The PDK used here is ASAP7 with modified .lib files: the timing, capacitance and power values were changed, while the .lef, .gds and wire RC files are unchanged. All results below are for the modified .lib, and differ from what the original PDK gives.

`config.mk`:
```
export PLATFORM = asap7
export DESIGN_NAME = branch_predictor_flat
export DESIGN_NICKNAME = d
export VERILOG_FILES = /design/src/rtl/branch_predictor_if.sv /design/src/rtl/branch_predictor.sv /design/src/flat_wrapper.sv
export SDC_FILE = /design/constraint.sdc
export NUM_CORES = 1
export LEC_CHECK = 0
export BUFFER_PORTS_ARGS = -buffer_cell BUFx2_ASAP7_75t_R
export CORE_MARGIN = 0.75
export CORE_UTILIZATION = 65
export CORNER = WC
export DETAILED_ROUTE_END_ITERATION = 10
export PLACE_DENSITY = 0.95
export SLEW_MARGIN = 20
export SYNTH_ARGS = -nofsm -noshare
export SYNTH_HDL_FRONTEND = slang
export SYNTH_SLANG_ARGS = --single-unit
export WC_NLDM_LIB_FILES = /design/modified/asap7sc7p5t_AO_RVT_SS_nldm_211120.lib /design/modified/asap7sc7p5t_INVBUF_RVT_SS_nldm_220122.lib /design/modified/asap7sc7p5t_OA_RVT_SS_nldm_211120.lib /design/modified/asap7sc7p5t_SIMPLE_RVT_SS_nldm_211120.lib /design/modified/asap7sc7p5t_SEQ_RVT_SS_nldm_220123.lib
```
`constraint.sdc`:
```
# times in ps, capacitances in fF
create_clock -name clk -period 1072 [get_ports clk]
set_input_delay 160.8 -clock clk [delete_from_list [all_inputs] [get_ports clk]]
set_output_delay 160.8 -clock clk [all_outputs]
set_load 1 [all_outputs]
```
`src/rtl/branch_predictor_if.sv`:
```
// Lookup / prediction / update / statistics bundle between the core pipeline and branch_predictor.
interface branch_predictor_if #(
    parameter int unsigned PC_WIDTH = 32,
    parameter int unsigned IDX_W    = 6
);
    logic                ready;
    logic                lookup_valid;
    logic [PC_WIDTH-1:0] lookup_pc;
    logic                pred_valid;
    logic                pred_taken;
    logic [IDX_W-1:0]    pred_idx;
    logic                upd_valid;
    logic [IDX_W-1:0]    upd_idx;
    logic                upd_taken;
    logic                upd_pred_taken;
    logic                mispredict;
    logic [31:0]         branch_count;
    logic [31:0]         mispred_count;

    modport master (
        output lookup_valid, lookup_pc, upd_valid, upd_idx, upd_taken, upd_pred_taken,
        input  ready, pred_valid, pred_taken, pred_idx, mispredict, branch_count, mispred_count
    );

    modport slave (
        input  lookup_valid, lookup_pc, upd_valid, upd_idx, upd_taken, upd_pred_taken,
        output ready, pred_valid, pred_taken, pred_idx, mispredict, branch_count, mispred_count
    );
endinterface

```
`src/rtl/branch_predictor.sv`:
```
// Dynamic branch predictor: table of saturating counters, initialised after reset, trained from EX.
// Optional gshare indexing (global history XOR PC bits) is enabled by defining BP_GSHARE_EN.
module branch_predictor #(
    parameter int unsigned PC_WIDTH   = 32,
    parameter int unsigned ENTRIES    = 64,
    parameter int unsigned CNT_WIDTH  = 2,
    parameter int unsigned HIST_WIDTH = 6
) (
    input  logic               clk,
    input  logic               reset,
    branch_predictor_if.slave  bp
);
    localparam int unsigned IDX_W = $clog2(ENTRIES);
    localparam logic [CNT_WIDTH-1:0] CNT_MAX = '1;
    localparam logic [CNT_WIDTH-1:0] CNT_WNT = CNT_WIDTH'((1 << (CNT_WIDTH - 1)) - 1);

    typedef enum logic {S_INIT, S_RUN} state_e;

    state_e               state_q, state_d;
    logic [IDX_W-1:0]     ptr_q, ptr_d;
    logic                 ready_q, ready_d;
    logic                 pred_valid_q, pred_valid_d;
    logic                 pred_taken_q, pred_taken_d;
    logic [IDX_W-1:0]     pred_idx_q, pred_idx_d;
    logic                 mispredict_q, mispredict_d;
    logic [31:0]          branch_count_q, branch_count_d;
    logic [31:0]          mispred_count_q, mispred_count_d;

    logic [CNT_WIDTH-1:0] table_q [ENTRIES];
    logic                 tbl_we_c;
    logic [IDX_W-1:0]     tbl_waddr_c;
    logic [CNT_WIDTH-1:0] tbl_wdata_c;
    logic [CNT_WIDTH-1:0] upd_cnt_c;
    logic [IDX_W-1:0]     lookup_idx_c;
    logic                 run_upd_c;
    logic                 pc_bits_unused_c;

    assign run_upd_c        = (state_q == S_RUN) && bp.upd_valid;
    assign pc_bits_unused_c = ^{bp.lookup_pc[PC_WIDTH-1:IDX_W+2], bp.lookup_pc[1:0]};

`ifdef BP_GSHARE_EN
    logic [HIST_WIDTH-1:0] ghr_q, ghr_d;

    // History shifts in each resolved outcome once the table is live.
    always_comb begin
        ghr_d = ghr_q;
        if (run_upd_c) begin
            ghr_d = HIST_WIDTH'({ghr_q, bp.upd_taken});
        end
    end

    always_ff @(posedge clk or negedge reset) begin
        if (!reset) begin
            ghr_q <= '0;
        end else begin
            ghr_q <= ghr_d;
        end
    end

    assign lookup_idx_c = bp.lookup_pc[IDX_W+1:2] ^ IDX_W'(ghr_q);
`else
    localparam int unsigned HIST_W_UNUSED = HIST_WIDTH;
    assign lookup_idx_c = bp.lookup_pc[IDX_W+1:2];
`endif

    // Next state, table write port, prediction and statistics.
    always_comb begin
        state_d         = state_q;
        ptr_d           = ptr_q;
        pred_valid_d    = bp.lookup_valid;
        pred_taken_d    = pred_taken_q;
        pred_idx_d      = pred_idx_q;
        mispredict_d    = 1'b0;
        branch_count_d  = branch_count_q;
        mispred_count_d = mispred_count_q;
        tbl_we_c        = 1'b0;
        tbl_waddr_c     = ptr_q;
        tbl_wdata_c     = CNT_WNT;
        upd_cnt_c       = table_q[bp.upd_idx];

        case (state_q)
            S_INIT: begin
                tbl_we_c = 1'b1;
                ptr_d    = ptr_q + IDX_W'(1);
                if (ptr_q == IDX_W'(ENTRIES - 1)) begin
                    state_d = S_RUN;
                end
            end
            S_RUN: begin
                if (bp.upd_valid) begin
                    tbl_we_c    = 1'b1;
                    tbl_waddr_c = bp.upd_idx;
                    if (bp.upd_taken) begin
                        tbl_wdata_c = (upd_cnt_c == CNT_MAX) ? upd_cnt_c : upd_cnt_c + CNT_WIDTH'(1);
                    end else begin
                        tbl_wdata_c = (upd_cnt_c == '0) ? upd_cnt_c : upd_cnt_c - CNT_WIDTH'(1);
                    end
                end
            end
            default: state_d = S_INIT;
        endcase

        ready_d = (state_d == S_RUN);

        // Reads use the pre-write table contents, so a same-cycle update is seen next lookup.
        if (bp.lookup_valid) begin
            pred_idx_d   = lookup_idx_c;
            pred_taken_d = (state_q == S_RUN) && table_q[lookup_idx_c][CNT_WIDTH-1];
        end

        if (run_upd_c) begin
            mispredict_d = bp.upd_taken ^ bp.upd_pred_taken;
            if (branch_count_q != 32'hFFFF_FFFF) begin
                branch_count_d = branch_count_q + 32'd1;
            end
            if (mispredict_d && (mispred_count_q != 32'hFFFF_FFFF)) begin
                mispred_count_d = mispred_count_q + 32'd1;
            end
        end
    end

    always_ff @(posedge clk or negedge reset) begin
        if (!reset) begin
            state_q         <= S_INIT;
            ptr_q           <= '0;
            ready_q         <= 1'b0;
            pred_valid_q    <= 1'b0;
            pred_taken_q    <= 1'b0;
            pred_idx_q      <= '0;
            mispredict_q    <= 1'b0;
            branch_count_q  <= '0;
            mispred_count_q <= '0;
        end else begin
            state_q         <= state_d;
            ptr_q           <= ptr_d;
            ready_q         <= ready_d;
            pred_valid_q    <= pred_valid_d;
            pred_taken_q    <= pred_taken_d;
            pred_idx_q      <= pred_idx_d;
            mispredict_q    <= mispredict_d;
            branch_count_q  <= branch_count_d;
            mispred_count_q <= mispred_count_d;
        end
    end

    // Counter storage is not reset; the INIT sweep defines its contents.
    always_ff @(posedge clk) begin
        if (tbl_we_c) begin
            table_q[tbl_waddr_c] <= tbl_wdata_c;
        end
    end

    assign bp.ready         = ready_q;
    assign bp.pred_valid    = pred_valid_q;
    assign bp.pred_taken    = pred_taken_q;
    assign bp.pred_idx      = pred_idx_q;
    assign bp.mispredict    = mispredict_q;
    assign bp.branch_count  = branch_count_q;
    assign bp.mispred_count = mispred_count_q;

endmodule

```
`src/flat_wrapper.sv`:
```
// flat-port wrapper written by rule: the top's interface ports become plain ports
module branch_predictor_flat 
#(
    parameter int unsigned PC_WIDTH   = 32,
    parameter int unsigned ENTRIES    = 64,
    parameter int unsigned CNT_WIDTH  = 2,
    parameter int unsigned HIST_WIDTH = 6
)
  (clk, reset, bp_lookup_valid, bp_lookup_pc, bp_upd_valid, bp_upd_idx, bp_upd_taken, bp_upd_pred_taken, bp_ready, bp_pred_valid, bp_pred_taken, bp_pred_idx, bp_mispredict, bp_branch_count, bp_mispred_count);
  branch_predictor_if #(.PC_WIDTH(PC_WIDTH), .IDX_W((6))) bp_i ();
  input  logic clk;
  input  logic reset;
  input wire logic [$bits(bp_i.lookup_valid)-1:0] bp_lookup_valid;
  input wire logic [$bits(bp_i.lookup_pc)-1:0] bp_lookup_pc;
  input wire logic [$bits(bp_i.upd_valid)-1:0] bp_upd_valid;
  input wire logic [$bits(bp_i.upd_idx)-1:0] bp_upd_idx;
  input wire logic [$bits(bp_i.upd_taken)-1:0] bp_upd_taken;
  input wire logic [$bits(bp_i.upd_pred_taken)-1:0] bp_upd_pred_taken;
  output wire logic [$bits(bp_i.ready)-1:0] bp_ready;
  output wire logic [$bits(bp_i.pred_valid)-1:0] bp_pred_valid;
  output wire logic [$bits(bp_i.pred_taken)-1:0] bp_pred_taken;
  output wire logic [$bits(bp_i.pred_idx)-1:0] bp_pred_idx;
  output wire logic [$bits(bp_i.mispredict)-1:0] bp_mispredict;
  output wire logic [$bits(bp_i.branch_count)-1:0] bp_branch_count;
  output wire logic [$bits(bp_i.mispred_count)-1:0] bp_mispred_count;
  assign bp_i.lookup_valid = bp_lookup_valid;
  assign bp_i.lookup_pc = bp_lookup_pc;
  assign bp_i.upd_valid = bp_upd_valid;
  assign bp_i.upd_idx = bp_upd_idx;
  assign bp_i.upd_taken = bp_upd_taken;
  assign bp_i.upd_pred_taken = bp_upd_pred_taken;
  assign bp_ready = bp_i.ready;
  assign bp_pred_valid = bp_i.pred_valid;
  assign bp_pred_taken = bp_i.pred_taken;
  assign bp_pred_idx = bp_i.pred_idx;
  assign bp_mispredict = bp_i.mispredict;
  assign bp_branch_count = bp_i.branch_count;
  assign bp_mispred_count = bp_i.mispred_count;
  branch_predictor #(.PC_WIDTH(PC_WIDTH), .ENTRIES(ENTRIES), .CNT_WIDTH(CNT_WIDTH), .HIST_WIDTH(HIST_WIDTH)) u_core (.clk(clk), .reset(reset), .bp(bp_i));
endmodule
```
`asap7_excerpts/config.mk`:
```
# Excerpt of asap7/config.mk
# The design's config.mk overrides what is set with ?=.
export DONT_USE_CELLS          = *x1p*_ASAP7* *xp*_ASAP7*
export DONT_USE_CELLS          += SDF* ICG*
export MIN_ROUTING_LAYER       ?= M2
export MIN_CLK_ROUTING_LAYER   ?= M4
export MAX_ROUTING_LAYER       ?= M7
```
`asap7_excerpts/tech.lef`:
```
# Excerpt of asap7/lef/asap7_tech_1x_201209.lef
LAYER M2
  TYPE ROUTING ;
  DIRECTION HORIZONTAL ;
  WIDTH 0.018 ;
  PITCH 0.045 0.036 ;
END M2
LAYER M3
  TYPE ROUTING ;
  DIRECTION VERTICAL ;
  PITCH 0.036 ;
  WIDTH 0.018 ;
END M3
LAYER M4
  TYPE ROUTING ;
  DIRECTION HORIZONTAL ;
  PITCH 0.048 ;
  WIDTH 0.024 ;
END M4
LAYER M5
  TYPE ROUTING ;
  DIRECTION VERTICAL ;
  PITCH 0.048 ;
  WIDTH 0.024 ;
END M5
LAYER M6
  TYPE ROUTING ;
  DIRECTION HORIZONTAL ;
  PITCH 0.064 ;
  WIDTH 0.032 ;
END M6
LAYER M7
  TYPE ROUTING ;
  DIRECTION VERTICAL ;
  PITCH 0.064 ;
  WIDTH 0.032 ;
  TYPE ROUTING ;
  DIRECTION VERTICAL ;
END M7
# Excerpt of asap7/lef/asap7sc7p5t_28_R_1x_220121a.lef
SITE asap7sc7p5t
  CLASS CORE ;
  SIZE 0.054 BY 0.270 ;
END asap7sc7p5t
```
`asap7_excerpts/setRC.tcl`:
```
# Excerpt of asap7/setRC.tcl
# kohm/um and fF/um, for estimates until the routed wires are extracted.
set_layer_rc -layer M2 -resistance 4.62311E-02 -capacitance 1.84542E-01
set_layer_rc -layer M3 -resistance 3.63251E-02 -capacitance 1.53955E-01
set_layer_rc -layer M4 -resistance 2.03083E-02 -capacitance 1.89434E-01
set_layer_rc -layer M5 -resistance 1.93005E-02 -capacitance 1.71593E-01
set_layer_rc -layer M6 -resistance 1.18619E-02 -capacitance 1.76146E-01
set_layer_rc -layer M7 -resistance 1.25311E-02 -capacitance 1.47030E-01
set_wire_rc -signal -resistance 3.23151E-02 -capacitance 1.73323E-01
set_wire_rc -clock -resistance 5.13971E-02 -capacitance 1.44549E-01
```
`asap7_excerpts/modified/cells.lib`:
```
/* modified .lib: these are not the original PDK's values */
/* Excerpt of the modified library that the flow read. It holds, for a selection of cell families,
   the type with the most instances after synthesis of run 1. Some cells of the worst setup path
   after layout of run 1 are included. Delay tables are given for some arcs of that path, cut to the
   rows and columns near its slews and loads. Where several tables fit an arc's edges, the slowest
   sets its delay; tables that set no delay on this path are left out. The other tables are samples,
   cut to their first index points. All files have the units and conditions of the first. Other
   cells, attributes and tables are omitted. */
/* /design/modified/asap7sc7p5t_AO_RVT_SS_nldm_211120.lib (modified) */
library (asap7sc7p5t_AO_RVT_SS_nldm_211120) {
  delay_model : table_lookup;
  capacitive_load_unit (1,ff);
  leakage_power_unit : "1pW";
  time_unit : "1ps";
  voltage_unit : "1V";
  nom_voltage : 0.63;
  lu_table_template (delay_template_7x7_x1) {
    variable_1 : input_net_transition;
    variable_2 : total_output_net_capacitance;
  }
  cell (AO21x1_ASAP7_75t_R) {
    area : 0.08748;
    leakage_power () {
      value : 1340.28;
    }
    pin (Y) {
      direction : output;
      function : "(A1 * A2) + (B)";
      max_capacitance : 46.08;
      timing () {
        related_pin : "A1";
        timing_sense : positive_unate;
        timing_type : combinational;
        cell_rise (delay_template_7x7_x1) {
          index_1 ("5, 10, 20");
          index_2 ("0.72, 1.44");
          values ( \
            "14.9635, 18.1477", \
            "15.7293, 18.9153", \
            "17.2103, 20.3755" \
          );
        }
      }
    }
    pin (A1) {
      direction : input;
      capacitance : 0.488781;
      rise_capacitance : 0.488781;
      fall_capacitance : 0.481707;
    }
    pin (A2) {
      direction : input;
      capacitance : 0.501839;
      rise_capacitance : 0.501613;
      fall_capacitance : 0.501839;
    }
    pin (B) {
      direction : input;
      capacitance : 0.502684;
      rise_capacitance : 0.499074;
      fall_capacitance : 0.502684;
    }
  }
}
/* /design/modified/asap7sc7p5t_INVBUF_RVT_SS_nldm_220122.lib (modified) */
library (asap7sc7p5t_INVBUF_RVT_SS_nldm_211120) {
  lu_table_template (delay_template_7x7_x1) {
    variable_1 : input_net_transition;
    variable_2 : total_output_net_capacitance;
  }
  cell (BUFx2_ASAP7_75t_R) {
    area : 0.0729;
    leakage_power () {
      value : 1980.2;
    }
    pin (Y) {
      direction : output;
      function : "A";
      max_capacitance : 92.16;
      timing () {
        related_pin : "A";
        timing_sense : positive_unate;
        timing_type : combinational;
        cell_rise (delay_template_7x7_x1) {
          index_1 ("5, 10");
          index_2 ("11.52, 23.04, 46.08, 92.16");
          values ( \
            "32.5065, 53.2091, 94.5386, 177.12", \
            "33.5723, 54.2298, 95.5752, 178.193" \
          );
        }
      }
    }
    pin (A) {
      direction : input;
      capacitance : 0.49637;
      rise_capacitance : 0.49637;
      fall_capacitance : 0.496248;
    }
  }
  cell (BUFx3_ASAP7_75t_R) {
    area : 0.08748;
    pin (Y) {
      direction : output;
      function : "A";
      max_capacitance : 92.16;
      timing () {
        related_pin : "A";
        timing_sense : positive_unate;
        timing_type : combinational;
        cell_fall (delay_template_7x7_x1) {
          index_1 ("40, 80");
          index_2 ("23.04, 46.08, 92.16");
          values ( \
            "41.9413, 62.8538, 104.535", \
            "48.3808, 69.0973, 110.753" \
          );
        }
      }
    }
    pin (A) {
      direction : input;
      capacitance : 0.575953;
      rise_capacitance : 0.575903;
      fall_capacitance : 0.575953;
    }
  }
  cell (INVx1_ASAP7_75t_R) {
    area : 0.04374;
    leakage_power () {
      value : 770.802;
    }
    pin (Y) {
      direction : output;
      function : "!A";
      max_capacitance : 46.08;
      timing () {
        related_pin : "A";
        timing_sense : negative_unate;
        timing_type : combinational;
        cell_fall (delay_template_7x7_x1) {
          index_1 ("40, 80, 160");
          index_2 ("2.88, 5.76");
          values ( \
            "22.0277, 31.652", \
            "30.3792, 42.3274", \
            "41.4638, 58.4238" \
          );
        }
      }
    }
    pin (A) {
      direction : input;
      capacitance : 0.625067;
      rise_capacitance : 0.625067;
      fall_capacitance : 0.624361;
    }
  }
}
/* /design/modified/asap7sc7p5t_OA_RVT_SS_nldm_211120.lib (modified) */
library (asap7sc7p5t_OA_RVT_SS_nldm_211120) {
  lu_table_template (delay_template_7x7_x1) {
    variable_1 : input_net_transition;
    variable_2 : total_output_net_capacitance;
  }
  power_lut_template (power_template_7x7_x1) {
    variable_1 : input_transition_time;
    variable_2 : total_output_net_capacitance;
  }
  cell (OA211x2_ASAP7_75t_R) {
    area : 0.11664;
    leakage_power () {
      value : 3456.87;
    }
    pin (Y) {
      direction : output;
      function : "(A1 * B * C) + (A2 * B * C)";
      max_capacitance : 92.16;
      internal_power () {
        related_pin : "C";
        when : "(!A1 * A2 * B)";
        rise_power (power_template_7x7_x1) {
          index_1 ("5, 10");
          index_2 ("1.44, 2.88, 5.76");
          values ( \
            "0.181697, 0.186459, 0.193229", \
            "0.180843, 0.185618, 0.192451" \
          );
        }
      }
    }
    pin (A1) {
      direction : input;
      capacitance : 0.470619;
      rise_capacitance : 0.468056;
      fall_capacitance : 0.470619;
    }
    pin (A2) {
      direction : input;
      capacitance : 0.500659;
      rise_capacitance : 0.500659;
      fall_capacitance : 0.500191;
    }
    pin (B) {
      direction : input;
      capacitance : 0.37954;
      rise_capacitance : 0.37954;
      fall_capacitance : 0.374332;
    }
    pin (C) {
      direction : input;
      capacitance : 0.390162;
      rise_capacitance : 0.390162;
      fall_capacitance : 0.383;
    }
  }
  cell (OA22x2_ASAP7_75t_R) {
    area : 0.1458;
    pin (Y) {
      direction : output;
      function : "(A1 * B1) + (A1 * B2) + (A2 * B1) + (A2 * B2)";
      max_capacitance : 92.16;
      timing () {
        related_pin : "B2";
        timing_sense : positive_unate;
        timing_type : combinational;
        when : "(A1 * !A2 * !B1)";
        cell_fall (delay_template_7x7_x1) {
          index_1 ("80, 160");
          index_2 ("1.44, 2.88");
          values ( \
            "39.9704, 43.7276", \
            "50.1293, 54.1442" \
          );
        }
      }
    }
    pin (A1) {
      direction : input;
      capacitance : 0.525729;
      rise_capacitance : 0.521439;
      fall_capacitance : 0.525729;
    }
    pin (A2) {
      direction : input;
      capacitance : 0.565405;
      rise_capacitance : 0.565337;
      fall_capacitance : 0.565405;
    }
    pin (B1) {
      direction : input;
      capacitance : 0.47918;
      rise_capacitance : 0.47918;
      fall_capacitance : 0.478773;
    }
    pin (B2) {
      direction : input;
      capacitance : 0.533874;
      rise_capacitance : 0.533874;
      fall_capacitance : 0.528467;
    }
  }
}
/* /design/modified/asap7sc7p5t_SIMPLE_RVT_SS_nldm_211120.lib (modified) */
library (asap7sc7p5t_SIMPLE_RVT_SS_nldm_211120) {
  lu_table_template (delay_template_7x7_x1) {
    variable_1 : input_net_transition;
    variable_2 : total_output_net_capacitance;
  }
  power_lut_template (power_template_7x7_x1) {
    variable_1 : input_transition_time;
    variable_2 : total_output_net_capacitance;
  }
  cell (AND2x2_ASAP7_75t_R) {
    area : 0.08748;
    leakage_power () {
      value : 2190.71;
    }
    pin (Y) {
      direction : output;
      function : "(A * B)";
      max_capacitance : 92.16;
    }
    pin (A) {
      direction : input;
      capacitance : 0.389322;
      rise_capacitance : 0.389322;
      fall_capacitance : 0.380324;
    }
    pin (B) {
      direction : input;
      capacitance : 0.426638;
      rise_capacitance : 0.426203;
      fall_capacitance : 0.426638;
    }
  }
  cell (AND4x1_ASAP7_75t_R) {
    area : 0.10206;
    pin (Y) {
      direction : output;
      function : "(A * B * C * D)";
      max_capacitance : 46.08;
      timing () {
        related_pin : "C";
        timing_sense : positive_unate;
        timing_type : combinational;
        cell_fall (delay_template_7x7_x1) {
          index_1 ("10, 20, 40, 80");
          index_2 ("0.72, 1.44");
          values ( \
            "20.4448, 23.8615", \
            "23.5045, 26.9333", \
            "29.0129, 32.461", \
            "36.6363, 40.294" \
          );
        }
      }
    }
    pin (A) {
      direction : input;
      capacitance : 0.481163;
      rise_capacitance : 0.480591;
      fall_capacitance : 0.481163;
    }
    pin (B) {
      direction : input;
      capacitance : 0.444519;
      rise_capacitance : 0.444519;
      fall_capacitance : 0.436855;
    }
    pin (C) {
      direction : input;
      capacitance : 0.441359;
      rise_capacitance : 0.441359;
      fall_capacitance : 0.432362;
    }
    pin (D) {
      direction : input;
      capacitance : 0.458038;
      rise_capacitance : 0.458038;
      fall_capacitance : 0.447878;
    }
  }
  cell (MAJx2_ASAP7_75t_R) {
    area : 0.13122;
    leakage_power () {
      value : 2556.12;
    }
    pin (Y) {
      direction : output;
      function : "(A * B) + (A * C) + (B * C)";
      max_capacitance : 92.16;
      timing () {
        related_pin : "B";
        timing_sense : positive_unate;
        timing_type : combinational;
        when : "(A * !C)";
        cell_fall (delay_template_7x7_x1) {
          index_1 ("20, 40");
          index_2 ("11.52, 23.04");
          values ( \
            "60.214, 82.5708", \
            "64.9271, 87.2399" \
          );
        }
      }
    }
    pin (A) {
      direction : input;
      capacitance : 0.450263;
      rise_capacitance : 0.450031;
      fall_capacitance : 0.450263;
    }
    pin (B) {
      direction : input;
      capacitance : 0.847446;
      rise_capacitance : 0.840642;
      fall_capacitance : 0.847446;
    }
    pin (C) {
      direction : input;
      capacitance : 0.714923;
      rise_capacitance : 0.714923;
      fall_capacitance : 0.71354;
    }
  }
  cell (NAND2x1_ASAP7_75t_R) {
    area : 0.08748;
    leakage_power () {
      value : 1499.25;
    }
    pin (Y) {
      direction : output;
      function : "(!A) + (!B)";
      max_capacitance : 46.08;
      timing () {
        related_pin : "A";
        timing_sense : negative_unate;
        timing_type : combinational;
        cell_rise (delay_template_7x7_x1) {
          index_1 ("5, 10");
          index_2 ("0.72, 1.44, 2.88");
          values ( \
            "13.1337, 17.2982, 25.4518", \
            "14.5763, 18.7766, 26.964" \
          );
        }
      }
      internal_power () {
        related_pin : "B";
        rise_power (power_template_7x7_x1) {
          index_1 ("5, 10, 20");
          index_2 ("0.72, 1.44");
          values ( \
            "0.196639, 0.20279", \
            "0.188563, 0.196265", \
            "0.182292, 0.186446" \
          );
        }
      }
    }
    pin (A) {
      direction : input;
      capacitance : 0.739919;
      rise_capacitance : 0.739919;
      fall_capacitance : 0.713936;
    }
    pin (B) {
      direction : input;
      capacitance : 0.739555;
      rise_capacitance : 0.739482;
      fall_capacitance : 0.739555;
    }
  }
  cell (NOR2x1_ASAP7_75t_R) {
    area : 0.08748;
    leakage_power () {
      value : 2299.3;
    }
    pin (Y) {
      direction : output;
      function : "(!A * !B)";
      max_capacitance : 46.08;
      timing () {
        related_pin : "A";
        timing_sense : negative_unate;
        timing_type : combinational;
        cell_rise (delay_template_7x7_x1) {
          index_1 ("5, 10, 20");
          index_2 ("0.72, 1.44");
          values ( \
            "8.22737, 10.9709", \
            "9.19031, 11.9542", \
            "10.8573, 13.6419" \
          );
        }
      }
    }
    pin (A) {
      direction : input;
      capacitance : 1.11884;
      rise_capacitance : 1.08658;
      fall_capacitance : 1.11884;
    }
    pin (B) {
      direction : input;
      capacitance : 1.13723;
      rise_capacitance : 1.13723;
      fall_capacitance : 1.13518;
    }
  }
  cell (OR3x1_ASAP7_75t_R) {
    area : 0.08748;
    leakage_power () {
      value : 1177.71;
    }
    pin (Y) {
      direction : output;
      function : "(A) + (B) + (C)";
      max_capacitance : 46.08;
      timing () {
        related_pin : "B";
        timing_sense : positive_unate;
        timing_type : combinational;
        cell_fall (delay_template_7x7_x1) {
          index_1 ("10, 20");
          index_2 ("1.44, 2.88");
          values ( \
            "33.3418, 39.4777", \
            "34.7748, 40.9141" \
          );
        }
      }
    }
    pin (A) {
      direction : input;
      capacitance : 0.61508;
      rise_capacitance : 0.61508;
      fall_capacitance : 0.614252;
    }
    pin (B) {
      direction : input;
      capacitance : 0.572211;
      rise_capacitance : 0.564826;
      fall_capacitance : 0.572211;
    }
    pin (C) {
      direction : input;
      capacitance : 0.572795;
      rise_capacitance : 0.562789;
      fall_capacitance : 0.572795;
    }
  }
  cell (TIEHIx1_ASAP7_75t_R) {
    area : 0.04374;
    leakage_power () {
      value : 1.80563;
    }
    pin (H) {
      direction : output;
      function : "1";
    }
  }
  cell (XNOR2x2_ASAP7_75t_R) {
    area : 0.16038;
    leakage_power () {
      value : 5575.93;
    }
    pin (Y) {
      direction : output;
      function : "(A * B) + (!A * !B)";
      max_capacitance : 92.16;
      timing () {
        related_pin : "A";
        timing_sense : positive_unate;
        timing_type : combinational;
        when : "B";
        cell_rise (delay_template_7x7_x1) {
          index_1 ("5, 10, 20");
          index_2 ("1.44, 2.88");
          values ( \
            "28.0365, 33.2107", \
            "29.2001, 34.376", \
            "31.4933, 36.6598" \
          );
        }
      }
    }
    pin (A) {
      direction : input;
      capacitance : 0.938279;
      rise_capacitance : 0.937432;
      fall_capacitance : 0.938279;
    }
    pin (B) {
      direction : input;
      capacitance : 0.893143;
      rise_capacitance : 0.893143;
      fall_capacitance : 0.804594;
    }
  }
}
/* /design/modified/asap7sc7p5t_SEQ_RVT_SS_nldm_220123.lib (modified) */
library (asap7sc7p5t_SEQ_RVT_SS_nldm_220123) {
  lu_table_template (delay_template_7x7) {
    variable_1 : input_net_transition;
    variable_2 : total_output_net_capacitance;
  }
  power_lut_template (passive_power_template_7x1) {
    variable_1 : input_transition_time;
  }
  cell (DFFHQNx1_ASAP7_75t_R) {
    area : 0.2916;
    leakage_power () {
      value : 4407.54;
    }
    pin (QN) {
      direction : output;
      function : "IQN";
      max_capacitance : 46.08;
      timing () {
        related_pin : "CLK";
        timing_sense : non_unate;
        timing_type : rising_edge;
        cell_rise (delay_template_7x7) {
          index_1 ("5, 10, 20");
          index_2 ("0.72, 1.44");
          values ( \
            "57.8705, 64.2891", \
            "59.3884, 65.8027", \
            "62.4798, 68.8899" \
          );
        }
      }
    }
    pin (CLK) {
      direction : input;
      capacitance : 0.482369;
      rise_capacitance : 0.482292;
      fall_capacitance : 0.482369;
      internal_power () {
        when : "(!D * !QN)";
        fall_power (passive_power_template_7x1) {
          index_1 ("5, 10, 20");
          values ( \
            "0.573154, 0.570483, 0.56528" \
          );
        }
      }
    }
    pin (D) {
      direction : input;
      capacitance : 0.566704;
      rise_capacitance : 0.566704;
      fall_capacitance : 0.56015;
    }
    ff (IQN,IQNN) {
      clocked_on : "CLK";
      next_state : "!D";
    }
  }
}
```
Results with the modified .lib:
### The excerpt's cells in the synthesized netlist of run 1

Cells by type
* INVx1: count 188, total area 8.223 um^2
* NAND2x1: count 145, total area 12.685 um^2
* DFFHQNx1: count 128, total area 37.325 um^2
* OR3x1: count 99, total area 8.661 um^2
* NOR2x1: count 93, total area 8.136 um^2
* BUFx2: count 84, total area 6.124 um^2
* OA211x2: count 81, total area 9.448 um^2
* AO21x1: count 75, total area 6.561 um^2
* AND2x2: count 62, total area 5.424 um^2
* XNOR2x2: count 40, total area 6.415 um^2
* OA22x2: count 37, total area 5.395 um^2
* MAJx2: count 2, total area 0.262 um^2
* AND4x1: count 2, total area 0.204 um^2
* TIEHIx1: count 1, total area 0.044 um^2
* other types (21): count 342, total area 57.781 um^2
* total: count 1379, total area 172.686 um^2

### Worst setup path after layout of run 1, arc by arc

With extracted wires. A load is pins plus wire; the timer also models wire resistance, so a delay can differ from the table's value at that load.

* kind: input-to-reg
* arrival at the input port: 160.8 ps

Arc by arc
* BUFx2: arc A->Y, transitions rise->rise, wire delay to the input 0.0 ps, input transition 0.1 ps, fanout 40, load 34.59 fF, arc delay 68.8 ps, output arrival 229.7 ps
* INVx1: arc A->Y, transitions rise->fall, wire delay to the input 12.6 ps, input transition 155.3 ps, fanout 6, load 4.48 fF, arc delay 49.8 ps, output arrival 292.0 ps
* AND2x2: arc A->Y, transitions fall->fall, wire delay to the input 0.6 ps, input transition 59.6 ps, fanout 10, load 10.67 fF, arc delay 60.9 ps, output arrival 353.5 ps
* OA211x2: arc B->Y, transitions fall->fall, wire delay to the input 2.4 ps, input transition 55.0 ps, fanout 1, load 0.62 fF, arc delay 43.4 ps, output arrival 399.4 ps
* OR5x1: arc C->Y, transitions fall->fall, wire delay to the input 0.0 ps, input transition 15.1 ps, fanout 1, load 1.20 fF, arc delay 50.2 ps, output arrival 449.6 ps
* AND4x1: arc C->Y, transitions fall->fall, wire delay to the input 0.2 ps, input transition 21.3 ps, fanout 1, load 0.71 fF, arc delay 23.8 ps, output arrival 473.6 ps
* OR3x1: arc B->Y, transitions fall->fall, wire delay to the input 0.1 ps, input transition 10.7 ps, fanout 2, load 1.98 fF, arc delay 35.7 ps, output arrival 509.4 ps
* MAJx2: arc B->Y, transitions fall->fall, wire delay to the input 0.2 ps, input transition 21.9 ps, fanout 21, load 16.23 fF, arc delay 68.2 ps, output arrival 577.8 ps
* BUFx3: arc A->Y, transitions fall->fall, wire delay to the input 0.7 ps, input transition 76.3 ps, fanout 44, load 35.15 fF, arc delay 53.8 ps, output arrival 632.3 ps
* OA22x2: arc B2->Y, transitions fall->fall, wire delay to the input 10.8 ps, input transition 83.4 ps, fanout 1, load 0.76 fF, arc delay 38.6 ps, output arrival 681.7 ps

* arrival: 681.7 ps
* data required time: 1138.3 ps
* slack: 456.5 ps

Results with the modified .lib:
==> results of run 1 <==
[registers in the layout, summed over array words and instances (netlist names)]
| signal | cells |
|---|---|
| u_core.state_q | 1 |
| u_core.bp.mispredict | 1 |
| u_core.ptr_q | 6 |
| u_core.bp.pred_idx | 6 |
| u_core.bp.branch_count | 32 |
| u_core.bp.pred_taken | 1 |
| u_core.bp.mispred_count | 32 |
| u_core.bp.pred_valid | 1 |
| u_core.table_q | 128 |
[power by group through the flow]
stage | Sequential (mW) | Combinational, mW | Clock (mW)
after global routing | 0.246 | 0.0947 | 0.182
after detailed placement | 0.249 | 0.0902 | 0
after floorplan | 0.248 | 0.0736 | 0
after CTS | 0.245 | 0.0905 | 0.176
final | 0.245 | 0.0912 | 0.177
after global placement | 0.249 | 0.0873 | 0
[final timing paths]
check	startpoint	to	slack [ps]	depth (start not counted)
max	bp_upd_idx[1]	u_core.table_q[31][0]	457	10
min	u_core.bp.branch_count[31]	u_core.bp.branch_count[31]	70	1
max reg2reg	u_core.state_q	u_core.table_q[32][0]	496	8
min reg2reg	u_core.bp.branch_count[31]	u_core.bp.branch_count[31]	70	1
max in group asynchronous	reset	u_core.bp.branch_count[12]	857	2
min in group asynchronous	reset	u_core.ptr_q[1]	81	1
[worst reg2reg max path, delay by kind of cell (launching register included)]
kind / cells / stage delay, ps
AND/OR/NAND/NOR: 4 / 206
flip-flops: 1 / 103
AO/OA/AOI/OAI: 2 / 121
buffers and inverters: 2 / 139
[area by class of cell]
cell class,instances,area [um^2],area share (%)
clock buffer,45,6.313,3.367
clock inverter,4,0.2187,0.1166
inverter,188,8.223,4.385
multi-input combinational,898,90.64,48.34
sequential,208,67.65,36.08
tap,120,3.499,1.866
tie,80,3.499,1.866
timing repair buffer,98,7.480,3.988
[layer usage]
metal / up-vias / part of all wire [%] / track usage (%) / wire [um]
M1: 4755 / - / - / -
M2: 6783 / 30 / 30.75 / 1119
M3: 1124 / 51 / 30.04 / 1889
M4: 134 / 16 / 3.113 / 577
M5: 0 / 3.0 / 2.908 / 110
M6: 0 / 0 / 0 / 0
M7: - / 0 / 0 / 0
[cells by family after synthesis]
logic type,count (synthesis),share of synthesized area [%]
compound gates,318,20.80
xor+xnor,43,3.994
fa+ha+maj,2,0.1520
buf+inv,272,8.308
flops,208,39.18
other cells,1,0.02533
simple gates,535,27.54
[layout by cell type, fill, tap and decap left out, types with 9 or more instances in the layout]
cell                     netlist  routed
NAND2x1_ASAP7_75t_R          145     145
OR4x1_ASAP7_75t_R             16      16
OR5x1_ASAP7_75t_R              9       9
INVx1_ASAP7_75t_R            188     190
OR3x1_ASAP7_75t_R             99      99
OA21x2_ASAP7_75t_R            50      50
XNOR2x2_ASAP7_75t_R           40      40
OA22x2_ASAP7_75t_R            37      37
AND3x1_ASAP7_75t_R            62      62
TIEHIx1_ASAP7_75t_R            1      80
AOI21x1_ASAP7_75t_R           21      21
AND2x2_ASAP7_75t_R            62      62
DFFASRHQNx1_ASAP7_75t_R       80      80
AO21x1_ASAP7_75t_R            75      75
OA211x2_ASAP7_75t_R           81      81
BUFx8_ASAP7_75t_R              0      24
AO22x1_ASAP7_75t_R            28      28
DFFHQNx1_ASAP7_75t_R         128     128
BUFx2_ASAP7_75t_R             84      98
OAI21x1_ASAP7_75t_R           19      19
NOR2x1_ASAP7_75t_R            93      93
OR2x2_ASAP7_75t_R             41      41
[through the flow]
stage | hold slack, ps | utilization [%] | power [mW]
finish | 70.13 | 71.22 | 0.5132
global route | 71.04 | 71.22 | 0.5234
CTS | 70.54 | 71.22 | 0.5119
detailed placement | 70.55 | 68.74 | 0.3392
global placement | 68.76 | 68.58 | 0.3358
floorplan | 65.40 | - | 0.3212
==> impl_metrics.env, run 1 <==
export IMPL_outcome="completed"
export IMPL_critPathLaunchType="primary input"
export IMPL_fp_dieW_um=17.80
export IMPL_cts_root_buf="BUFx4_ASAP7_75t_R"
export IMPL_netlist_area_um2=172.7
export IMPL_worst_path_setup_slack_after_routing_ps=456.5
export IMPL_vdd_ir_drop_worst_mv=1.983
export IMPL_ioPinCount=118
export IMPL_async_reset_ff_share_pct=38.46
export IMPL_grt_start_max_net_pins=83
export IMPL_wire_length_of_the_first_global_routing_pass_um=5806
export IMPL_yosys_area_top_type="DFFHQNx1_ASAP7_75t_R"
export IMPL_critical_path_top_delay_family="buffers and inverters"
export IMPL_timing_setup_critical_path_class="primary input to register"
export IMPL_fin_setup_tns_ps=0
export IMPL_combinationalPowerShare_pct=17.8
export IMPL_tritoncts="built"
export IMPL_synth_cells=1379
export IMPL_p_leak_nw=2766
export IMPL_buffer_ports_inserted=91
export IMPL_tritoncts_num_sinks=208
export IMPL_routed_via_count=12800
export IMPL_endpoint_kind="register"
export IMPL_hold_violations=0
export IMPL_setup_viol=0
export IMPL_grt_setup_unrepaired="false"
export IMPL_netlist_top_cells_count="INVx1_ASAP7_75t_R (188), NAND2x1_ASAP7_75t_R (145), DFFHQNx1_ASAP7_75t_R (128)"
export IMPL_yosys_cell_types_count=35
export IMPL_postSynthRegisterBits=208
export IMPL_max_cap_viol_count=0
export IMPL_synth_to_final_area_change_pct=8.595
export IMPL_tightestPinTransition_ps=255.8
export IMPL_placed_cells_incl_taps=1592
export IMPL_cts_repair_resize_count=0
export IMPL_synth_largest_type_area_fraction_pct=21.61
export IMPL_wirelength_um=3697
export IMPL_clk_insertion_delay_late_ps=75
export IMPL_sequentialPowerShare_pct=47.8
export IMPL_share_of_cells_above_drive_strength_1_pct=30.70
export IMPL_worstPathCellList="BUFx2 > INVx1 > AND2x2 > OA211x2 > OR5x1 > AND4x1 > OR3x1 > MAJx2 > BUFx3 > OA22x2"
export IMPL_ctsHtreeMaxLevel=1
export IMPL_core_region_area_um2=263.3
export IMPL_cts_setup_buffers=0
export IMPL_p_sw_share_pct=24.05
export IMPL_die_area_um2=316.8
export IMPL_drc=0
export IMPL_starting_density_pct=65.58
export IMPL_grt_pass1_vias=11660
export IMPL_ys_dominant_reg_cell="DFFHQNx1_ASAP7_75t_R"
export IMPL_postRouteAntennaNets=0
export IMPL_final_max_slew_violation_count=0
export IMPL_netlist_top_cells_area="DFFHQNx1_ASAP7_75t_R (22%), DFFASRHQNx1_ASAP7_75t_R (18%), NAND2x1_ASAP7_75t_R (7.3%)"
export IMPL_synth_most_common_cell="INVx1_ASAP7_75t_R"
export IMPL_syn_mean_instance_area_um2=0.1252
export IMPL_routedWlPerCell_um=2.253
export IMPL_fin_crit_ps=615.5
export IMPL_clock_fmax_ghz=1.625
export IMPL_gr_total_overflow=0
export IMPL_cp_arrival_ps=682
export IMPL_place_detailed_hpwl_um=2462
export IMPL_clkPwrFrac_pct=34.4
export IMPL_crit_required_ps=1138
export IMPL_power_per_cell_area_nw_per_um2=2737
export IMPL_post_layout_nonfiller_instances=1641
export IMPL_worst_setup_slack_before_clock_tree_synthesis_ps=400.7
export IMPL_insertedDiodeCount=0
export IMPL_die_h_um=17.80
export IMPL_power_switching_mw=0.1234
export IMPL_path_max_fanout=44
export IMPL_grt_total_usage_pct=13.75
export IMPL_yosysWarningCount=1
export IMPL_p_int_mw=0.3871
export IMPL_period_share_pct=57.41
export IMPL_nNetsFinal=1545
export IMPL_seq_area_frac_synth_pct=39.18
export IMPL_detailedRoute_firstIterationViolations=382
export IMPL_cts_made_buffers=27
export IMPL_stdcell_area_um2=187.5
export IMPL_cpPeakStageDelay_ps=69
export IMPL_slew_headroom_pct=20.06
export IMPL_critical_path_n_buffers_inverters=3
export IMPL_hold_buffers=0
export IMPL_detailedRoute_firstPassIterationCount=4
export IMPL_skew_ps=6.484
export IMPL_n_fill_cell=1158
export IMPL_vias_per_cell=7.798
export IMPL_slowest_stage="BUFx2_ASAP7_75t_R"
export IMPL_clkSlewWorstSetupHoldPaths_ps=12
export IMPL_maximum_clock_path_buffer_count=3
export IMPL_gpl_final_weighted_congestion=0.5896
export IMPL_hold_path_class="register to register"
export IMPL_dpl_cell_area_um2=181.0
export IMPL_fp_row_count=60
(Power assumes the default switching activity.)
==> run 2, diff against run 1 <==
--- a/config.mk
+++ b/config.mk
@@ -7,10 +7,10 @@
 export LEC_CHECK = 0
 export BUFFER_PORTS_ARGS = -buffer_cell BUFx2_ASAP7_75t_R
 export CORE_MARGIN = 0.75
-export CORE_UTILIZATION = 65
+export CORE_UTILIZATION = 60
 export CORNER = WC
 export DETAILED_ROUTE_END_ITERATION = 10
-export PLACE_DENSITY = 0.95
+export PLACE_DENSITY = 0.9
 export SLEW_MARGIN = 20
 export SYNTH_ARGS = -nofsm -noshare
 export SYNTH_HDL_FRONTEND = slang
==> constraint.sdc (replaced) <==
# times in ps, capacitances in fF
create_clock -name clk -period 640 [get_ports clk]
set_input_delay 96 -clock clk [delete_from_list [all_inputs] [get_ports clk]]
set_output_delay 96 -clock clk [all_outputs]
set_load 1 [all_outputs]
Results with the modified .lib:
==> run 2 against run 1 <==
Net effect:
- worst setup slack lost 330 ps
- via count shrank 0.20%
- core utilization shrank 4.9 points
- count of clock-buffer cells in the layout is the same
- critical endpoint is now u_core.bp.mispred_count[31]
- critical path depth shrank 2
==> impl_metrics.env, run 2 (same netlist as run 1, synthesis figures left out) <==
export IMPL_outcome="completed"
export IMPL_nNetsFinal=1554
export IMPL_fp_dieW_um=18.46
export IMPL_tritoncts_num_sinks=208
export IMPL_detailedRoute_firstIterationViolations=378
export IMPL_core_region_area_um2=283.8
export IMPL_final_core_utilization_pct=66.34
export IMPL_worst_hold_path_num_cells=1
export IMPL_grt_total_usage_pct=12.69
export IMPL_endpoint_kind="register"
export IMPL_fp_row_count=62
export IMPL_routedWlPerCell_um=2.204
export IMPL_vdd_ir_drop_worst_mv=2.236
export IMPL_share_of_cells_above_drive_strength_1_pct=31.20
export IMPL_clock_fmax_ghz=1.942
export IMPL_wl_m2_um=1177
export IMPL_grt_start_max_net_pins=72
export IMPL_total_power_mw=0.8532
export IMPL_maximum_clock_path_buffer_count=3
export IMPL_slowest_stage="DFFASRHQNx1_ASAP7_75t_R"
export IMPL_tightestPinTransition_ps=228.5
export IMPL_grt_pass1_vias=11470
export IMPL_tritoncts="built"
export IMPL_number_of_flip_flops_in_the_largest_register=128
export IMPL_slew_headroom_pct=28.60
export IMPL_terminus_of_the_critical_flop_to_flop_path="u_core.bp.mispred_count[31]"
export IMPL_synth_to_final_area_change_pct=9.042
export IMPL_critical_path_top_delay_family="simple AND/OR/NAND/NOR gates"
export IMPL_max_cap_viol_count=0
export IMPL_die_h_um=18.46
export IMPL_hold_start="bp_lookup_valid"
export IMPL_buffer_ports_inserted=91
export IMPL_hold_violations=0
export IMPL_grt_setup_unrepaired="false"
export IMPL_post_layout_nonfiller_instances=1653
export IMPL_ioPinCount=118
export IMPL_cpPeakStageDelay_ps=93
export IMPL_m3_wirelength_from_detailed_routing_um=1823
export IMPL_place_detailed_hpwl_um=2449
export IMPL_routed_via_count=12770
export IMPL_worstPathCellList="OR3x2 > OR4x1 > OR4x1 > OR4x2 > OR4x2 > OR5x1 > OR4x1 > NAND2x2"
export IMPL_starting_density_pct=60.84
export IMPL_cts_root_buf="BUFx4_ASAP7_75t_R"
export IMPL_path_max_fanout=6
export IMPL_hold_path_class="primary input to register"
export IMPL_gpl_final_weighted_congestion=0.5668
export IMPL_worst_path_setup_slack_after_routing_ps=125.2
export IMPL_postRouteAntennaNets=0
export IMPL_hold_buffers=0
export IMPL_fin_setup_tns_ps=0
export IMPL_timing_setup_critical_path_class="register to register"
export IMPL_setup_viol=0
export IMPL_cp_arrival_ps=557
export IMPL_largest_register="u_core.table_q"
export IMPL_gr_total_overflow=0
export IMPL_p_leak_nw=2778
export IMPL_critPathLaunchType="register"
export IMPL_clk_insertion_delay_late_ps=75
export IMPL_cts_made_buffers=27
export IMPL_m4_wl_post_dr_um=526
export IMPL_power_per_cell_area_nw_per_um2=4531
export IMPL_detailedRoute_firstPassIterationCount=4
export IMPL_wirelength_um=3644
export IMPL_wire_length_of_the_first_global_routing_pass_um=5676
export IMPL_r2r_worst_path_cells=8
export IMPL_cts_setup_buffers=0
export IMPL_worst_setup_slack_before_clock_tree_synthesis_ps=109.7
export IMPL_placed_cells_incl_taps=1605
export IMPL_beginning_of_the_worst_register_to_register_path="u_core.bp.mispred_count[7]"
export IMPL_fin_crit_ps=514.8
export IMPL_critical_path_n_buffers_inverters=0
export IMPL_cts_repair_resize_count=0
export IMPL_clkSlewWorstSetupHoldPaths_ps=13
export IMPL_crit_top_cell="OR4x1_ASAP7_75t_R"
export IMPL_skew_ps=6.377
export IMPL_vias_per_cell=7.726
export IMPL_die_area_um2=340.9
export IMPL_crit_required_ps=682
export IMPL_ctsHtreeMaxLevel=1
export IMPL_layout_cells_most_common_list="INVx1_ASAP7_75t_R (188), NAND2x1_ASAP7_75t_R (145), DFFHQNx1_ASAP7_75t_R (128)"
export IMPL_period_share_pct=80.44
export IMPL_drc=0
export IMPL_insertedDiodeCount=0
export IMPL_final_max_slew_violation_count=0
export IMPL_min_to="u_core.bp.pred_valid"
export IMPL_register_to_register_setup_slack_ps=125
export IMPL_layout_cells_most_common="INVx1_ASAP7_75t_R"
## run 2: cell count changes in the layout (fill, tap and decap cells not counted), sizes merged
cell  previous run  this run
BUF            143       152
INV            192       191
## run 2: worst register-to-register path: stages (launching register included)
cell and delay [ps]:
DFFASRHQNx1_ASAP7_75t_R 93, OR3x2_ASAP7_75t_R 47, OR4x1_ASAP7_75t_R 48, OR4x1_ASAP7_75t_R 54
OR4x2_ASAP7_75t_R 56, OR4x2_ASAP7_75t_R 61, OR5x1_ASAP7_75t_R 62, OR4x1_ASAP7_75t_R 48
NAND2x2_ASAP7_75t_R 14
## run 2: stage by stage
step	instance area, um^2	hold slack [ps]
after floorplan	176.1	65.40
after global placement	181.8	68.86
after detailed placement	181.8	69.08
after CTS	188.3	34.67
after global routing	188.3	33.01
final	188.3	35.44
## run 2: power breakdown
part           internal (mW)  leakage (nW)  switching, mW
Combinational         0.0751          1870         0.0737
Clock                  0.182           120          0.110
Sequential             0.390           784         0.0199
## run 2: cell type report
| class | instances | area, um^2 |
|---|---|---|
| Clock buffer | 45 | 6.284 |
| Clock inverter | 3 | 0.1750 |
| Fill cell | 1365 | 95.54 |
| Inverter | 188 | 8.223 |
| Multi-Input combinational cell | 898 | 90.64 |
| Sequential cell | 208 | 67.65 |
| Tap cell | 124 | 3.616 |
| Tie cell | 80 | 3.499 |
| Timing Repair Buffer | 107 | 8.209 |
## run 2: how the worst max path moves through the flow
stage,start,endpoint,depth (start not counted)
after floorplan,u_core.bp.mispred_count[7],u_core.bp.mispred_count[31],8
after global placement,bp_upd_idx[1],u_core.table_q[50][1],10
after detailed placement,bp_upd_idx[1],u_core.table_q[50][1],10
after global routing,u_core.bp.mispred_count[7],u_core.bp.mispred_count[31],8
after CTS,u_core.bp.mispred_count[7],u_core.bp.mispred_count[31],8
final,u_core.bp.mispred_count[7],u_core.bp.mispred_count[31],8
## run 2: layer usage
| metal | share of wire [%] | GRT usage (%) | vias to the layer above |
|---|---|---|---|
| M7 | 0 | 0 | - |
| M6 | 0 | 0 | 0 |
| M5 | 3.2 | 2.906 | 0 |
| M4 | 14 | 2.700 | 126 |
| M3 | 50 | 27.07 | 1061 |
| M2 | 32 | 29.04 | 6812 |
| M1 | - | - | 4772 |
==> run 3, diff against run 2 <==
--- a/config.mk
+++ b/config.mk
@@ -5,12 +5,13 @@
 export SDC_FILE = /design/constraint.sdc
 export NUM_CORES = 1
 export LEC_CHECK = 0
+export ABC_AREA = 1
 export BUFFER_PORTS_ARGS = -buffer_cell BUFx2_ASAP7_75t_R
 export CORE_MARGIN = 0.75
-export CORE_UTILIZATION = 60
+export CORE_UTILIZATION = 55
 export CORNER = WC
 export DETAILED_ROUTE_END_ITERATION = 10
-export PLACE_DENSITY = 0.9
+export PLACE_DENSITY = 0.87
 export SLEW_MARGIN = 20
 export SYNTH_ARGS = -nofsm -noshare
 export SYNTH_HDL_FRONTEND = slang
==> constraint.sdc (replaced) <==
# times in ps, capacitances in fF
create_clock -name clk -period 450 [get_ports clk]
set_input_delay 67.5 -clock clk [delete_from_list [all_inputs] [get_ports clk]]
set_output_delay 67.5 -clock clk [all_outputs]
set_load 1 [all_outputs]
Results with the modified .lib:
==> run 3 against run 2 <==
Net effect:
- worst hold slack got worse by 30 ps
- register-to-register slack lost 93 ps
- first-iteration DRC count decreased by 38%
==> impl_metrics.env, run 3 <==
export IMPL_outcome="completed"
export IMPL_starting_density_pct=55.66
export IMPL_grt_total_usage_pct=11.77
export IMPL_hold_buffers=0
export IMPL_cts_repair_resize_count=0
export IMPL_hold_path_class="primary input to register"
export IMPL_buffer_ports_inserted=91
export IMPL_cts_root_buf="BUFx4_ASAP7_75t_R"
export IMPL_routed_via_count=13900
export IMPL_detailedRoute_firstIterationViolations=235
export IMPL_tritoncts_num_sinks=208
export IMPL_layout_cells_most_common_list="AOI21x1_ASAP7_75t_R (256), NOR2x1_ASAP7_75t_R (241), INVx1_ASAP7_75t_R (231)"
export IMPL_ioPinCount=118
export IMPL_core_region_area_um2=349.1
export IMPL_n_fill_cell=1628
export IMPL_ctsHtreeMaxLevel=1
export IMPL_placed_cells_incl_taps=1869
export IMPL_place_detailed_hpwl_um=2868
export IMPL_number_of_flip_flops_in_the_largest_register=128
export IMPL_drc=0
export IMPL_synth_to_final_area_change_pct=9.050
export IMPL_yosysWarningCount=1
export IMPL_m4_usage_pct=2.802
export IMPL_tightestPinTransition_ps=198.8
export IMPL_synth_cells=1607
export IMPL_max_cap_viol_count=0
export IMPL_largest_register="u_core.table_q"
export IMPL_grt_most_used_layer="M2"
export IMPL_syn_mean_instance_area_um2=0.1209
export IMPL_cts_made_buffers=28
export IMPL_vdd_ir_drop_worst_mv=1.948
export IMPL_fin_setup_tns_ps=0
export IMPL_gr_total_overflow=0
export IMPL_hold_violations=0
export IMPL_p_leak_nw=3132
export IMPL_period_share_pct=92.78
export IMPL_post_layout_nonfiller_instances=1914
export IMPL_die_h_um=20.30
export IMPL_clkSlewWorstSetupHoldPaths_ps=12
export IMPL_async_reset_ff_share_pct=38.46
export IMPL_clock_fmax_ghz=2.395
export IMPL_endpoint_kind="register"
export IMPL_postSynthRegisterBits=208
export IMPL_gpl_final_weighted_congestion=0.5950
export IMPL_yosys_area_top_type="DFFHQNx1_ASAP7_75t_R"
export IMPL_setup_viol=0
export IMPL_cts_setup_buffers=0
export IMPL_share_of_cells_above_drive_strength_1_pct=24.77
export IMPL_synth_most_common_cell="AOI21x1_ASAP7_75t_R"
export IMPL_maximum_clock_path_buffer_count=3
export IMPL_grt_pass1_vias=12830
export IMPL_postRouteAntennaNets=0
export IMPL_critPathLaunchType="register"
export IMPL_total_power_mw=1.002
export IMPL_slew_headroom_pct=37.88
export IMPL_crit_required_ps=506
export IMPL_grt_util_m2_pct=27.90
export IMPL_grt_use_m3_pct=24.70
export IMPL_tritoncts="built"
export IMPL_ys_dominant_reg_cell="DFFHQNx1_ASAP7_75t_R"
export IMPL_detailedRoute_firstPassIterationCount=4
export IMPL_cp_arrival_ps=474
export IMPL_seq_area_frac_synth_pct=34.82
export IMPL_timing_setup_critical_path_class="register to register"
export IMPL_clk_insertion_delay_late_ps=76
export IMPL_power_per_cell_area_nw_per_um2=4731
export IMPL_wirelength_um=3997
export IMPL_die_area_um2=411.9
export IMPL_routedWlPerCell_um=2.088
export IMPL_final_max_slew_violation_count=0
export IMPL_vias_per_cell=7.264
export IMPL_nNetsFinal=1805
export IMPL_netlist_area_um2=194.3
export IMPL_skew_ps=6.401
export IMPL_grt_start_max_net_pins=49
export IMPL_fp_dieW_um=20.30
export IMPL_fin_crit_ps=417.5
export IMPL_wire_length_of_the_first_global_routing_pass_um=6369
export IMPL_yosys_cell_types_count=35
export IMPL_synth_largest_type_area_fraction_pct=19.21
export IMPL_path_max_fanout=12
export IMPL_layout_cells_most_common="AOI21x1_ASAP7_75t_R"
export IMPL_grt_setup_unrepaired="false"
export IMPL_insertedDiodeCount=0
export IMPL_netlist_top_cells_count="AOI21x1_ASAP7_75t_R (256), NOR2x1_ASAP7_75t_R (241), INVx1_ASAP7_75t_R (232)"
export IMPL_netlist_top_cells_area="DFFHQNx1_ASAP7_75t_R (19%), DFFASRHQNx1_ASAP7_75t_R (16%), AOI21x1_ASAP7_75t_R (15%)"
export IMPL_fp_row_count=69
[run 3: final cells by class]
| type | count | area (um^2) | area share (%) |
|---|---|---|---|
| Clock buffer | 44 | 6.182 | 2.918 |
| Sequential cell | 208 | 67.65 | 31.93 |
| Timing Repair Buffer | 119 | 9.739 | 4.597 |
| Clock inverter | 1 | 0.08748 | 0.04129 |
| Inverter | 245 | 10.95 | 5.168 |
| Multi-Input combinational cell | 1079 | 109.7 | 51.80 |
| Tie cell | 80 | 3.499 | 1.652 |
| Tap cell | 138 | 4.024 | 1.899 |
[run 3: worst paths after layout]
check / startpoint / end / slack (ps) / depth (start not counted)
hold / removal: bp_lookup_valid / u_core.bp.pred_valid / 5 / 1
setup reg to reg: u_core.state_q / u_core.table_q[59][1] / 32 / 10
min in group asynchronous: reset / u_core.bp.branch_count[2] / 28 / 1
hold reg to reg: u_core.bp.branch_count[30] / u_core.bp.branch_count[30] / 65 / 1
max in group asynchronous: reset / u_core.bp.branch_count[21] / 322 / 2
setup / recovery: u_core.state_q / u_core.table_q[59][1] / 32 / 10
[run 3: report_power, final]
| group | total, mW | internal [mW] | switching [mW] | leakage, nW |
|---|---|---|---|---|
| registers | 0.489 | 0.486 | 0.00271 | 778 |
| logic | 0.0999 | 0.0354 | 0.0622 | 2240 |
| clock network | 0.413 | 0.255 | 0.158 | 118 |
| total | 1.00 | 0.777 | 0.223 | 3130 |
[run 3: cell families (layout without fill, tap and decap cells)]
logic type             Yosys count  after routing  share of synthesized area [%]
XOR/XNOR                        35             35                          2.904
flip-flops                     208            208                          34.82
AND/OR/NAND/NOR                582            582                          26.83
buffers and inverters          319            409                          8.675
other                            1             80                        0.02251
AO/OA/AOI/OAI                  462            462                          26.75
[run 3: routing by layer]
metal | up-vias | wire length [um]
M2 | 7506 | 1384
M3 | 994 | 1968
M7 | - | 0
M6 | 0 | 2
M4 | 78 | 561
M1 | 5323 | -
M5 | 2 | 79
[run 3: metrics by stage]
step                setup slack, ps  instance area, um^2  utilization (%)  hold slack [ps]
floorplan                     96.67                197.7                -            43.77
global placement              46.23                205.6            58.90            64.80
detailed placement            43.40                205.6            58.90            65.38
CTS                           40.35                211.9            60.69            2.647
global route                  27.35                211.9            60.69           0.2095
finish                        32.48                211.9            60.69            5.272
[run 3: critical path: stages (launching register included)]
cell                     delay [ps]
DFFASRHQNx1_ASAP7_75t_R         105
NOR2x2_ASAP7_75t_R               16
BUFx3_ASAP7_75t_R                26
NOR2x1_ASAP7_75t_R               13
AO21x1_ASAP7_75t_R               32
INVx1_ASAP7_75t_R                15
AND3x1_ASAP7_75t_R               82
AND2x2_ASAP7_75t_R               53
INVx1_ASAP7_75t_R                15
AND2x2_ASAP7_75t_R               27
NOR2x1_ASAP7_75t_R               10
